===== config.mk =====
export PLATFORM = asap7
export DESIGN_NAME = draw_packet_decoder
export DESIGN_NICKNAME = d
export VERILOG_FILES = /design/src/rtl/draw_packet_decoder.sv
export SDC_FILE = /design/constraint.sdc
export NUM_CORES = 1
export LEC_CHECK = 0
export BUFFER_PORTS_ARGS = -buffer_cell BUFx2_ASAP7_75t_R
export CORE_MARGIN = 2.5
export CORE_UTILIZATION = 30
export CORNER = TC
export DETAILED_ROUTE_END_ITERATION = 7
export MAX_ROUTING_LAYER = M5
export PLACE_DENSITY = 0.51
export SYNTH_ARGS = -nofsm -noshare
export SYNTH_HDL_FRONTEND = slang
export SYNTH_SLANG_ARGS = --single-unit
export TNS_END_PERCENT = 5

===== constraint.sdc =====
# times in ps, capacitances in fF
create_clock -name clk -period 465 [get_ports clk]
set_input_delay 93 -clock clk [delete_from_list [all_inputs] [get_ports clk]]
set_output_delay 93 -clock clk [all_outputs]
set_load 2 [all_outputs]

===== src/rtl/draw_packet_decoder.sv =====
// -----------------------------------------------------------------------------
// draw_packet_decoder
//
// Assembles 4-byte draw commands from the SPI byte receiver into single
// pixel-write requests for the pixel store.
//
// Packet byte order:
//   B0 = {3'b101, brush, rsvd, color[2:0]}
//   B1 = {rsvd[3:0], y[9:8], x[9:8]}
//   B2 = x[7:0]
//   B3 = y[7:0]
//
// The parser resynchronises on a bad header marker, on a byte-gap timeout and
// on frame_start. It counts sync errors and dropped packets, and both counts
// saturate at 255.
//
// Ports:
//   clk          in   pixel-domain clock, rising edge
//   reset_n      in   asynchronous active-low reset
//   frame_start  in   chip-select pulse; forces header state
//   byte_valid   in   byte strobe
//   byte_data    in   received byte
//   wr_valid     out  write request pending (registered)
//   wr_ready     in   pixel store accepts request this cycle
//   wr_x, wr_y   out  pixel coordinates
//   wr_color     out  colour code
//   wr_brush     out  1 = paint, 0 = erase
//   sync_err_cnt out  saturating count of bad headers / timeouts / aborts
//   drop_cnt     out  saturating count of out-of-range / overflowed packets
// -----------------------------------------------------------------------------
module draw_packet_decoder #(
    parameter int TIMEOUT_CYCLES = 1024,
    parameter int X_MAX          = 640,
    parameter int Y_MAX          = 480
) (
    input  logic       clk,
    input  logic       reset_n,
    input  logic       frame_start,
    input  logic       byte_valid,
    input  logic [7:0] byte_data,
    output logic       wr_valid,
    input  logic       wr_ready,
    output logic [9:0] wr_x,
    output logic [9:0] wr_y,
    output logic [2:0] wr_color,
    output logic       wr_brush,
    output logic [7:0] sync_err_cnt,
    output logic [7:0] drop_cnt
);

    localparam int                IDLE_W     = $clog2(TIMEOUT_CYCLES + 1);
    localparam logic [IDLE_W-1:0] IDLE_LIMIT = IDLE_W'(TIMEOUT_CYCLES);
    localparam logic [IDLE_W-1:0] IDLE_ONE   = IDLE_W'(1);
    localparam logic [9:0]        X_LIMIT    = 10'(X_MAX);
    localparam logic [9:0]        Y_LIMIT    = 10'(Y_MAX);

    typedef enum logic [1:0] {
        ST_HDR = 2'd0,
        ST_B1  = 2'd1,
        ST_B2  = 2'd2,
        ST_B3  = 2'd3
    } state_e;

    state_e            state_q, state_d;
    logic [IDLE_W-1:0] idle_q, idle_d;

    // Partial packet fields
    logic       brush_q, brush_d;
    logic [2:0] color_q, color_d;
    logic [1:0] xhi_q, xhi_d;
    logic [1:0] yhi_q, yhi_d;
    logic [7:0] xlo_q, xlo_d;

    // Output request register and counters
    logic       wr_valid_q, wr_valid_d;
    logic [9:0] wr_x_q, wr_x_d;
    logic [9:0] wr_y_q, wr_y_d;
    logic [2:0] wr_color_q, wr_color_d;
    logic       wr_brush_q, wr_brush_d;
    logic [7:0] sync_q, sync_d;
    logic [7:0] drop_q, drop_d;

    // Decoded events
    logic       hdr_ok_s;
    logic [IDLE_W-1:0] idle_inc_s;
    logic       timeout_s;
    logic       complete_s;
    logic [9:0] pkt_x_s;
    logic [9:0] pkt_y_s;
    logic       in_range_s;
    logic       load_s;
    logic       drop_ev_s;
    logic       sync_ev_s;

    assign hdr_ok_s   = (byte_data[7:5] == 3'b101);
    assign idle_inc_s = idle_q + IDLE_ONE;
    // Timeout only counts cycles with neither a byte nor a frame restart.
    assign timeout_s  = (state_q != ST_HDR) && !frame_start && !byte_valid &&
                        (idle_inc_s == IDLE_LIMIT);
    assign complete_s = (state_q == ST_B3) && byte_valid && !frame_start;
    assign pkt_x_s    = {xhi_q, xlo_q};
    assign pkt_y_s    = {yhi_q, byte_data};
    assign in_range_s = (pkt_x_s < X_LIMIT) && (pkt_y_s < Y_LIMIT);
    // The output slot is free when empty or being drained on this edge.
    assign load_s     = complete_s && in_range_s && (!wr_valid_q || wr_ready);
    assign drop_ev_s  = complete_s && (!in_range_s || (wr_valid_q && !wr_ready));
    // A frame restart inside a packet, a bad header, and a timeout all count
    // as a single sync event even when coincident.
    assign sync_ev_s  = (frame_start && (state_q != ST_HDR)) ||
                        (byte_valid && !hdr_ok_s &&
                         (frame_start || (state_q == ST_HDR))) ||
                        timeout_s;

    // State register
    always_ff @(posedge clk or negedge reset_n) begin
        if (!reset_n) begin
            state_q <= ST_HDR;
        end else begin
            state_q <= state_d;
        end
    end

    // Next-state logic; a coincident frame_start makes the byte a header
    always_comb begin
        state_d = state_q;
        if (frame_start) begin
            if (byte_valid && hdr_ok_s) begin
                state_d = ST_B1;
            end else begin
                state_d = ST_HDR;
            end
        end else begin
            case (state_q)
                ST_HDR: begin
                    if (byte_valid && hdr_ok_s) begin
                        state_d = ST_B1;
                    end else begin
                        state_d = ST_HDR;
                    end
                end
                ST_B1: begin
                    if (byte_valid) begin
                        state_d = ST_B2;
                    end else if (timeout_s) begin
                        state_d = ST_HDR;
                    end else begin
                        state_d = ST_B1;
                    end
                end
                ST_B2: begin
                    if (byte_valid) begin
                        state_d = ST_B3;
                    end else if (timeout_s) begin
                        state_d = ST_HDR;
                    end else begin
                        state_d = ST_B2;
                    end
                end
                ST_B3: begin
                    if (byte_valid || timeout_s) begin
                        state_d = ST_HDR;
                    end else begin
                        state_d = ST_B3;
                    end
                end
                default: state_d = ST_HDR;
            endcase
        end
    end

    // Datapath next values: idle counter, field capture, output slot, counters
    always_comb begin
        idle_d     = idle_q;
        brush_d    = brush_q;
        color_d    = color_q;
        xhi_d      = xhi_q;
        yhi_d      = yhi_q;
        xlo_d      = xlo_q;
        wr_valid_d = wr_valid_q;
        wr_x_d     = wr_x_q;
        wr_y_d     = wr_y_q;
        wr_color_d = wr_color_q;
        wr_brush_d = wr_brush_q;
        sync_d     = sync_q;
        drop_d     = drop_q;

        if ((state_d == ST_HDR) || byte_valid || frame_start) begin
            idle_d = {IDLE_W{1'b0}};
        end else begin
            idle_d = idle_inc_s;
        end

        if (frame_start) begin
            brush_d = 1'b0;
            color_d = 3'd0;
            xhi_d   = 2'd0;
            yhi_d   = 2'd0;
            xlo_d   = 8'd0;
            if (byte_valid && hdr_ok_s) begin
                brush_d = byte_data[4];
                color_d = byte_data[2:0];
            end else begin
                brush_d = 1'b0;
            end
        end else if (byte_valid) begin
            case (state_q)
                ST_HDR: begin
                    if (hdr_ok_s) begin
                        brush_d = byte_data[4];
                        color_d = byte_data[2:0];
                    end else begin
                        brush_d = brush_q;
                    end
                end
                ST_B1: begin
                    xhi_d = byte_data[1:0];
                    yhi_d = byte_data[3:2];
                end
                ST_B2:   xlo_d = byte_data;
                ST_B3:   xlo_d = xlo_q;
                default: xlo_d = xlo_q;
            endcase
        end else begin
            xlo_d = xlo_q;
        end

        if (load_s) begin
            wr_valid_d = 1'b1;
            wr_x_d     = pkt_x_s;
            wr_y_d     = pkt_y_s;
            wr_color_d = color_q;
            wr_brush_d = brush_q;
        end else if (wr_valid_q && wr_ready) begin
            wr_valid_d = 1'b0;
        end else begin
            wr_valid_d = wr_valid_q;
        end

        if (sync_ev_s && (sync_q != 8'hFF)) begin
            sync_d = sync_q + 8'd1;
        end else begin
            sync_d = sync_q;
        end

        if (drop_ev_s && (drop_q != 8'hFF)) begin
            drop_d = drop_q + 8'd1;
        end else begin
            drop_d = drop_q;
        end
    end

    // Datapath registers
    always_ff @(posedge clk or negedge reset_n) begin
        if (!reset_n) begin
            idle_q     <= {IDLE_W{1'b0}};
            brush_q    <= 1'b0;
            color_q    <= 3'd0;
            xhi_q      <= 2'd0;
            yhi_q      <= 2'd0;
            xlo_q      <= 8'd0;
            wr_valid_q <= 1'b0;
            wr_x_q     <= 10'd0;
            wr_y_q     <= 10'd0;
            wr_color_q <= 3'd0;
            wr_brush_q <= 1'b0;
            sync_q     <= 8'd0;
            drop_q     <= 8'd0;
        end else begin
            idle_q     <= idle_d;
            brush_q    <= brush_d;
            color_q    <= color_d;
            xhi_q      <= xhi_d;
            yhi_q      <= yhi_d;
            xlo_q      <= xlo_d;
            wr_valid_q <= wr_valid_d;
            wr_x_q     <= wr_x_d;
            wr_y_q     <= wr_y_d;
            wr_color_q <= wr_color_d;
            wr_brush_q <= wr_brush_d;
            sync_q     <= sync_d;
            drop_q     <= drop_d;
        end
    end

    assign wr_valid     = wr_valid_q;
    assign wr_x         = wr_x_q;
    assign wr_y         = wr_y_q;
    assign wr_color     = wr_color_q;
    assign wr_brush     = wr_brush_q;
    assign sync_err_cnt = sync_q;
    assign drop_cnt     = drop_q;

endmodule


===== asap7_excerpts/config.mk =====
# From asap7/config.mk (excerpt)
# A value set with ?= is a default, which the design's own settings replace.
export DONT_USE_CELLS          = *x1p*_ASAP7* *xp*_ASAP7*
export DONT_USE_CELLS          += SDF* ICG*
export MIN_ROUTING_LAYER       ?= M2
export MIN_CLK_ROUTING_LAYER   ?= M4
export MAX_ROUTING_LAYER       ?= M7

===== asap7_excerpts/tech.lef =====
# From asap7/lef/asap7_tech_1x_201209.lef (excerpt)
LAYER M1
  TYPE ROUTING ;
  DIRECTION VERTICAL ;
  PITCH 0.036 ;
  WIDTH 0.018 ;
END M1
LAYER M2
  TYPE ROUTING ;
  DIRECTION HORIZONTAL ;
  WIDTH 0.018 ;
  PITCH 0.045 0.036 ;
END M2
LAYER M3
  TYPE ROUTING ;
  DIRECTION VERTICAL ;
  PITCH 0.036 ;
  WIDTH 0.018 ;
END M3
LAYER M4
  TYPE ROUTING ;
  DIRECTION HORIZONTAL ;
  PITCH 0.048 ;
  WIDTH 0.024 ;
END M4
LAYER M5
  TYPE ROUTING ;
  DIRECTION VERTICAL ;
  PITCH 0.048 ;
  WIDTH 0.024 ;
END M5
LAYER M6
  TYPE ROUTING ;
  DIRECTION HORIZONTAL ;
  PITCH 0.064 ;
  WIDTH 0.032 ;
END M6
LAYER M7
  TYPE ROUTING ;
  DIRECTION VERTICAL ;
  PITCH 0.064 ;
  WIDTH 0.032 ;
  TYPE ROUTING ;
  DIRECTION VERTICAL ;
END M7
# From asap7/lef/asap7sc7p5t_28_R_1x_220121a.lef (excerpt)
SITE asap7sc7p5t
  CLASS CORE ;
  SIZE 0.054 BY 0.270 ;
END asap7sc7p5t

===== asap7_excerpts/setRC.tcl =====
# From asap7/setRC.tcl (excerpt)
# kohm/um and fF/um, for estimates until the routed wires are extracted.
set_layer_rc -layer M2 -resistance 4.62311E-02 -capacitance 1.84542E-01
set_layer_rc -layer M3 -resistance 3.63251E-02 -capacitance 1.53955E-01
set_layer_rc -layer M4 -resistance 2.03083E-02 -capacitance 1.89434E-01
set_layer_rc -layer M5 -resistance 1.93005E-02 -capacitance 1.71593E-01
set_layer_rc -layer M6 -resistance 1.18619E-02 -capacitance 1.76146E-01
set_layer_rc -layer M7 -resistance 1.25311E-02 -capacitance 1.47030E-01
set_wire_rc -signal -resistance 3.23151E-02 -capacitance 1.73323E-01
set_wire_rc -clock -resistance 5.13971E-02 -capacitance 1.44549E-01

===== asap7_excerpts/cells.lib =====
/* Parts of the Liberty data used for synthesis and timing (excerpt, values as in the source).
   Cells: for some kinds of gate, the type with the most instances after synthesis. Some cells of
   the worst setup path after synthesis are included. Delay tables are given for some arcs of that
   path, cut to the rows and columns near its slews and loads. Of an arc's conditions, only those
   that set its delay on the path are kept. Units and nominal conditions, the same in each file, are
   given once. Other cells, attributes and tables are omitted. */
/* asap7/lib/NLDM/asap7sc7p5t_INVBUF_RVT_TT_nldm_220122.lib.gz */
library (asap7sc7p5t_INVBUF_RVT_TT_nldm_211120) {
  delay_model : table_lookup;
  capacitive_load_unit (1,ff);
  leakage_power_unit : "1pW";
  time_unit : "1ps";
  voltage_unit : "1V";
  nom_temperature : 25;
  nom_voltage : 0.7;
  operating_conditions (PVT_0P7V_25C) {
    process : 1;
    temperature : 25;
    voltage : 0.7;
  }
  cell (INVx1_ASAP7_75t_R) {
    area : 0.04374;
    leakage_power () {
      value : 51.1588;
    }
    pin (Y) {
      direction : output;
      function : "!A";
    }
    pin (A) {
      direction : input;
      capacitance : 0.619928;
    }
  }
}
/* asap7/lib/NLDM/asap7sc7p5t_OA_RVT_TT_nldm_211120.lib.gz */
library (asap7sc7p5t_OA_RVT_TT_nldm_211120) {
  lu_table_template (delay_template_7x7_x1) {
    variable_1 : input_net_transition;
    variable_2 : total_output_net_capacitance;
  }
  cell (OA21x2_ASAP7_75t_R) {
    area : 0.10206;
    leakage_power () {
      value : 177.822;
    }
    pin (Y) {
      direction : output;
      function : "(A1 * B) + (A2 * B)";
      timing () {
        related_pin : "A1";
        timing_sense : positive_unate;
        timing_type : combinational;
        cell_rise (delay_template_7x7_x1) {
          index_1 ("20, 40, 80");
          index_2 ("1.44, 2.88, 5.76");
          values ( \
            "25.8528, 29.4723, 35.859", \
            "31.4207, 35.1185, 41.488", \
            "39.0918, 42.889, 49.3248" \
          );
        }
      }
    }
    pin (A1) {
      direction : input;
      capacitance : 0.554684;
    }
    pin (A2) {
      direction : input;
      capacitance : 0.584891;
    }
    pin (B) {
      direction : input;
      capacitance : 0.572654;
    }
  }
}
/* asap7/lib/NLDM/asap7sc7p5t_SEQ_RVT_TT_nldm_220123.lib */
library (asap7sc7p5t_SEQ_RVT_TT_nldm_220123) {
  lu_table_template (delay_template_7x7) {
    variable_1 : input_net_transition;
    variable_2 : total_output_net_capacitance;
  }
  cell (DFFASRHQNx1_ASAP7_75t_R) {
    area : 0.37908;
    leakage_power () {
      value : 288.555;
    }
    pin (QN) {
      direction : output;
      function : "IQN";
      timing () {
        related_pin : "CLK";
        timing_sense : non_unate;
        timing_type : rising_edge;
        cell_fall (delay_template_7x7) {
          index_1 ("5, 10");
          index_2 ("1.44, 2.88, 5.76");
          values ( \
            "58.133, 67.2161, 80.6453", \
            "59.8579, 68.9454, 82.3745" \
          );
        }
      }
    }
    pin (CLK) {
      direction : input;
      capacitance : 0.462899;
    }
    pin (D) {
      direction : input;
      capacitance : 0.561679;
    }
    pin (RESETN) {
      direction : input;
      capacitance : 0.73979;
    }
    pin (SETN) {
      direction : input;
      capacitance : 1.07945;
    }
    ff (IQN,IQNN) {
      clear : "!SETN";
      clocked_on : "CLK";
      next_state : "!D";
      preset : "!RESETN";
    }
  }
}
/* asap7/lib/NLDM/asap7sc7p5t_SIMPLE_RVT_TT_nldm_211120.lib.gz */
library (asap7sc7p5t_SIMPLE_RVT_TT_nldm_211120) {
  lu_table_template (delay_template_7x7_x1) {
    variable_1 : input_net_transition;
    variable_2 : total_output_net_capacitance;
  }
  cell (AND2x2_ASAP7_75t_R) {
    area : 0.08748;
    leakage_power () {
      value : 149.786;
    }
    pin (Y) {
      direction : output;
      function : "(A * B)";
    }
    pin (A) {
      direction : input;
      capacitance : 0.483326;
    }
    pin (B) {
      direction : input;
      capacitance : 0.526322;
    }
  }
  cell (NAND2x1_ASAP7_75t_R) {
    area : 0.08748;
    leakage_power () {
      value : 91.2355;
    }
    pin (Y) {
      direction : output;
      function : "(!A) + (!B)";
    }
    pin (A) {
      direction : input;
      capacitance : 0.990183;
    }
    pin (B) {
      direction : input;
      capacitance : 0.990331;
    }
  }
  cell (NOR3x2_ASAP7_75t_R) {
    area : 0.2916;
    pin (Y) {
      direction : output;
      function : "(!A * !B * !C)";
      timing () {
        related_pin : "B";
        timing_sense : negative_unate;
        timing_type : combinational;
        cell_rise (delay_template_7x7_x1) {
          index_1 ("20, 40, 80");
          index_2 ("1.44, 2.88, 5.76, 11.52");
          values ( \
            "15.4369, 18.6342, 24.459, 35.8973", \
            "18.5781, 22.4083, 29.201, 41.0278", \
            "22.5251, 27.5177, 35.9328, 49.8038" \
          );
        }
      }
    }
    pin (A) {
      direction : input;
      capacitance : 2.66285;
    }
    pin (B) {
      direction : input;
      capacitance : 2.60414;
    }
    pin (C) {
      direction : input;
      capacitance : 2.40228;
    }
  }
  cell (OR5x1_ASAP7_75t_R) {
    area : 0.11664;
    pin (Y) {
      direction : output;
      function : "(A) + (B) + (C) + (D) + (E)";
      timing () {
        related_pin : "E";
        timing_sense : positive_unate;
        timing_type : combinational;
        cell_fall (delay_template_7x7_x1) {
          index_1 ("40, 80");
          index_2 ("2.88, 5.76");
          values ( \
            "63.4548, 75.3126", \
            "68.4875, 80.4544" \
          );
        }
      }
    }
    pin (A) {
      direction : input;
      capacitance : 0.516661;
    }
    pin (B) {
      direction : input;
      capacitance : 0.469667;
    }
    pin (C) {
      direction : input;
      capacitance : 0.468006;
    }
    pin (D) {
      direction : input;
      capacitance : 0.468636;
    }
    pin (E) {
      direction : input;
      capacitance : 0.505944;
    }
  }
  cell (XNOR2x1_ASAP7_75t_R) {
    area : 0.17496;
    pin (Y) {
      direction : output;
      function : "(A * B) + (!A * !B)";
      timing () {
        related_pin : "B";
        timing_sense : positive_unate;
        timing_type : combinational;
        when : "A";
        cell_rise (delay_template_7x7_x1) {
          index_1 ("10, 20, 40, 80");
          index_2 ("0.72, 1.44");
          values ( \
            "20.511, 22.589", \
            "22.8288, 24.8575", \
            "26.5616, 28.6793", \
            "32.2689, 34.4642" \
          );
        }
      }
    }
    pin (A) {
      direction : input;
      capacitance : 1.51956;
    }
    pin (B) {
      direction : input;
      capacitance : 1.51635;
    }
  }
}

Use of the excerpt's cells after synthesis:

Instances and area
* DFFASRHQNx1: count 70, total area 26.536 um^2
* INVx1: count 54, total area 2.362 um^2
* NAND2x1: count 29, total area 2.537 um^2
* AND2x2: count 19, total area 1.662 um^2
* OA21x2: count 18, total area 1.837 um^2
* OR5x1: count 4, total area 0.467 um^2
* XNOR2x1: count 2, total area 0.350 um^2
* NOR3x2: count 1, total area 0.292 um^2
* other types (19): count 105, total area 11.066 um^2
* total: count 302, total area 47.108 um^2

Worst setup path after synthesis, arc by arc:

OpenSTA, ideal clock, no wires.

* path type: register to register
* clock arrival at the launching flip-flop: 0.0 ps

Arc by arc
* DFFASRHQNx1: arc CLK->QN, edges rise->fall, slew at the input 0.0 ps, fanout 5, load capacitance 3.45 fF, arc delay 68.1 ps
* OR5x1: arc E->Y, edges fall->fall, slew at the input 41.8 ps, fanout 5, load capacitance 3.16 fF, arc delay 64.8 ps
* OR5x2: arc E->Y, edges fall->fall, slew at the input 33.4 ps, fanout 4, load capacitance 5.17 fF, arc delay 72.5 ps
* NOR3x2: arc B->Y, edges fall->rise, slew at the input 33.9 ps, fanout 5, load capacitance 3.78 fF, arc delay 23.3 ps
* OA21x2: arc A1->Y, edges rise->rise, slew at the input 33.2 ps, fanout 6, load capacitance 4.10 fF, arc delay 35.9 ps
* AND4x1: arc D->Y, edges rise->rise, slew at the input 23.8 ps, fanout 1, load capacitance 1.51 fF, arc delay 37.0 ps
* XNOR2x1: arc B->Y, edges rise->rise, slew at the input 21.9 ps, fanout 1, load capacitance 0.56 fF, arc delay 22.7 ps

* data arrival time: 324.5 ps
* data required time: 436.4 ps
* slack: 111.9 ps

==> reports/qor.txt <==
Wirelength per Cell - 1.82 µm
Starting DRC count in detailed routing - 86
GRT Overall Usage - 5.09%
Sum of negative setup slack - 0 ps
Crit path time final - 362 ps
Final setup vio count - 0
Clock network power share - 33.1%
Final period util - 77.9%
Cells resized by post-CTS repair - 0
Total Nets Final - 441
Max Freq - 2.76 GHz
Clock Skew - 3.87 ps
Area Overhead vs Synth - 22.3%
Rows - 45
Synth area leader - DFFASRHQNx1
RSZ-0062 raised after global routing - false
R2R depth - 6
P_sw - 0.114 mW
Routed Wire Length - 946 µm
Worst Hold Class - in2reg
Top Ports - 54
Peak fanout along the critical path - 6
Dpl hpwl - 718 µm
Synth top area share - 56.3%
Ratio of cells with drive above 1 in the final layout - 30.9%
Postcts setup bufs - 0
Data arrival, critical path - 405 ps
Port buffer count - 53
Clock Tree Buf Depth - 2
Via count - 2,967
Post-DRT Antenna Nets - 0
Total grt overflow - 0
Seq pwr share - 43.7%
Post-synthesis sequential area ratio - 56.3%
TritonCTS clock tree - done
Hold buffers post-CTS - 0
Pin count of the biggest net entering global routing - 71
TritonCTS Buffers - 9
H-tree Lvls - 3
Synth top area cells - DFFASRHQNx1 56%, NAND2x1 5.4%, INVx1 5.0%
Vias in the first global route - 2,762
Distinct cells, synth - 27
Cell area after layout - 57.6 µm²
Die Span X - 17.5 µm
Peak VDD IR - 1850 µV
Initial Util - 31.1%
Cell Pwr Density - 5850 mW/mm²
Routability Congestion - 0.566
# diodes - 0
Worst skew pair latency - 61 ps
Synthesized instance count - 302
Via density - 5.71
Root buffer cell - BUFx4
TritonCTS Sinks - 70
Final hold vios - 0
First-pass GRT wire length - 1.49 mm
DRC viols - 0
Leak Pwr - 40.7 nW
Worst-path clk slew - 21 ps
Internal power - 0.223 mW
Worst-Margin Slew - 152 ps
Layout fillers - 784
Die H - 17.5 µm
Synth warn - 1
DR pass1 iterations - 3
Mapped Area - 47.1 µm²
Relative slew slack - 52.5%
Core area - 152 µm²
Outcome - complete, no violations
Placed cell area - 56.2 µm²
#FFs+latches synth - 70
Final worst slack - 103 ps
Die area - 307 µm²
Req. time, crit path - 508 ps
Endpoint type of the worst setup path - flop
Setup CP Type - reg2reg
Hold path cells - 2
Sw Ratio - 33.8%
MaxCap Viol Count - 0
Slew Limit Fails - 0
Syn Area/Cell - 0.156 µm²
Comb power frac - 23.2%
Setup WS pre-CTS - 94.5 ps
CP startpoint kind - flop
sequential cells by signal (all words and copies together), names as in the netlist:
| register | flops |
|---|---|
| idle_q | 11 |
| wr_x | 10 |
| wr_y | 10 |
| drop_cnt | 8 |
| sync_err_cnt | 8 |
| xlo_q | 8 |
| color_q | 3 |
| wr_color | 3 |
| state_q | 2 |
| xhi_q | 2 |
| yhi_q | 2 |
| brush_q | 1 |
| wr_brush | 1 |
| wr_valid | 1 |
cell families (layout without fill, tap and decap cells):
logic type / count (synthesis) / count (layout) / share of synthesized area [%]
AOI/OAI and AO/OA: 55 / 55 / 12.6
and+or+nand+nor: 99 / 99 / 19.8
other: 1 / 70 / 0.0929
buffers and inverters: 63 / 122 / 6.41
xor gates and xnor gates: 14 / 14 / 4.83
DFF: 70 / 70 / 56.3
per-stage QoR:
step                      power, mW  util (%)  hold slack (ps)  cells
final                         0.337      38.0             44.0    520
after global routing          0.354      38.0             39.5    520
after CTS                     0.343      38.0             41.4    520
after detailed placement      0.231      37.1             59.2    507
after global placement        0.230      37.1             59.0    507
after floorplan               0.203         -             57.0    371
worst paths after layout:
path | start | end | slack (ps)
max | idle_q[0]$_DFF_PN0_ | sync_err_cnt[4]$_DFFE_PN0P_ | 103
min | wr_ready | wr_valid$_DFFE_PN0P_ | 44
max reg2reg | idle_q[0]$_DFF_PN0_ | sync_err_cnt[4]$_DFFE_PN0P_ | 103
min reg2reg | drop_cnt[7]$_DFFE_PN0P_ | drop_cnt[7]$_DFFE_PN0P_ | 59
max in group asynchronous | reset_n | idle_q[3]$_DFF_PN0_ | 374
min in group asynchronous | reset_n | drop_cnt[2]$_DFFE_PN0P_ | 54
layout by cell type, fill, tap and decap left out, drive strengths merged, types with 5 or more instances in the layout:
| cell | n |
|---|---|
| DFFASRHQN | 70 |
| OA21 | 18 |
| OR5 | 5 |
| INV | 55 |
| AND3 | 8 |
| OA211 | 12 |
| OR4 | 7 |
| OR3 | 14 |
| BUF | 67 |
| AND2 | 19 |
| TIEHI | 70 |
| NAND2 | 29 |
| AO21 | 10 |
| XNOR2 | 10 |
| OAI21 | 8 |
| NOR2 | 9 |
cell usage after synthesis, drive strengths merged:
library cell  number
BUF                9
XNOR2             10
OAI21              8
OA211             12
AND4               3
AO32               1
AO21              10
OR4                7
OR5                5
INV               54
NOR2               9
TIEHI              1
DFFASRHQN         70
OR3               14
NAND3              1
NAND2             29
XOR2               4
AO22               4
OR2                2
AOI21              2
AND2              19
OA21              18
AND3               8
NOR3               2
routing by layer:
metal / wire, µm / global-route usage, % / vias to the layer above / share of wire (%)
M3: 443 / 7.25 / 97 / 47
M2: 381 / 8.46 / 1674 / 40
M1: - / - / 1154 / -
M7: 0 / - / - / 0
M6: 0 / - / 0 / 0
M5: 42 / 1.61 / 0 / 4.4
M4: 78 / 1.87 / 42 / 8.2
power groups by stage:
stage	combinational, mW	sequential, mW	clock [mW]
after floorplan	0.0540	0.149	0
after global placement	0.0793	0.151	0
after detailed placement	0.0799	0.151	0
after CTS	0.0801	0.148	0.115
after global routing	0.0840	0.148	0.122
final	0.0782	0.147	0.112
critical path, stage by stage (launching register included):
cell and delay (ps):
DFFASRHQNx1 77, OR5x1 67, OR5x2 74, NOR3x2 25, OA21x2 38, AND4x1 38
XNOR2x1 23
cell type report:
type | count | area, µm² | area share [%]
timing repair buffer | 55 | 4.10 | 7.11
multi-input combinational | 168 | 17.5 | 30.4
inverter | 54 | 2.36 | 4.10
clock buffer | 12 | 1.37 | 2.38
clock inverter | 1 | 0.0729 | 0.126
tap | 90 | 2.62 | 4.55
tie | 70 | 3.06 | 5.31
sequential | 70 | 26.5 | 46.0
(Power assumes the default switching activity.)
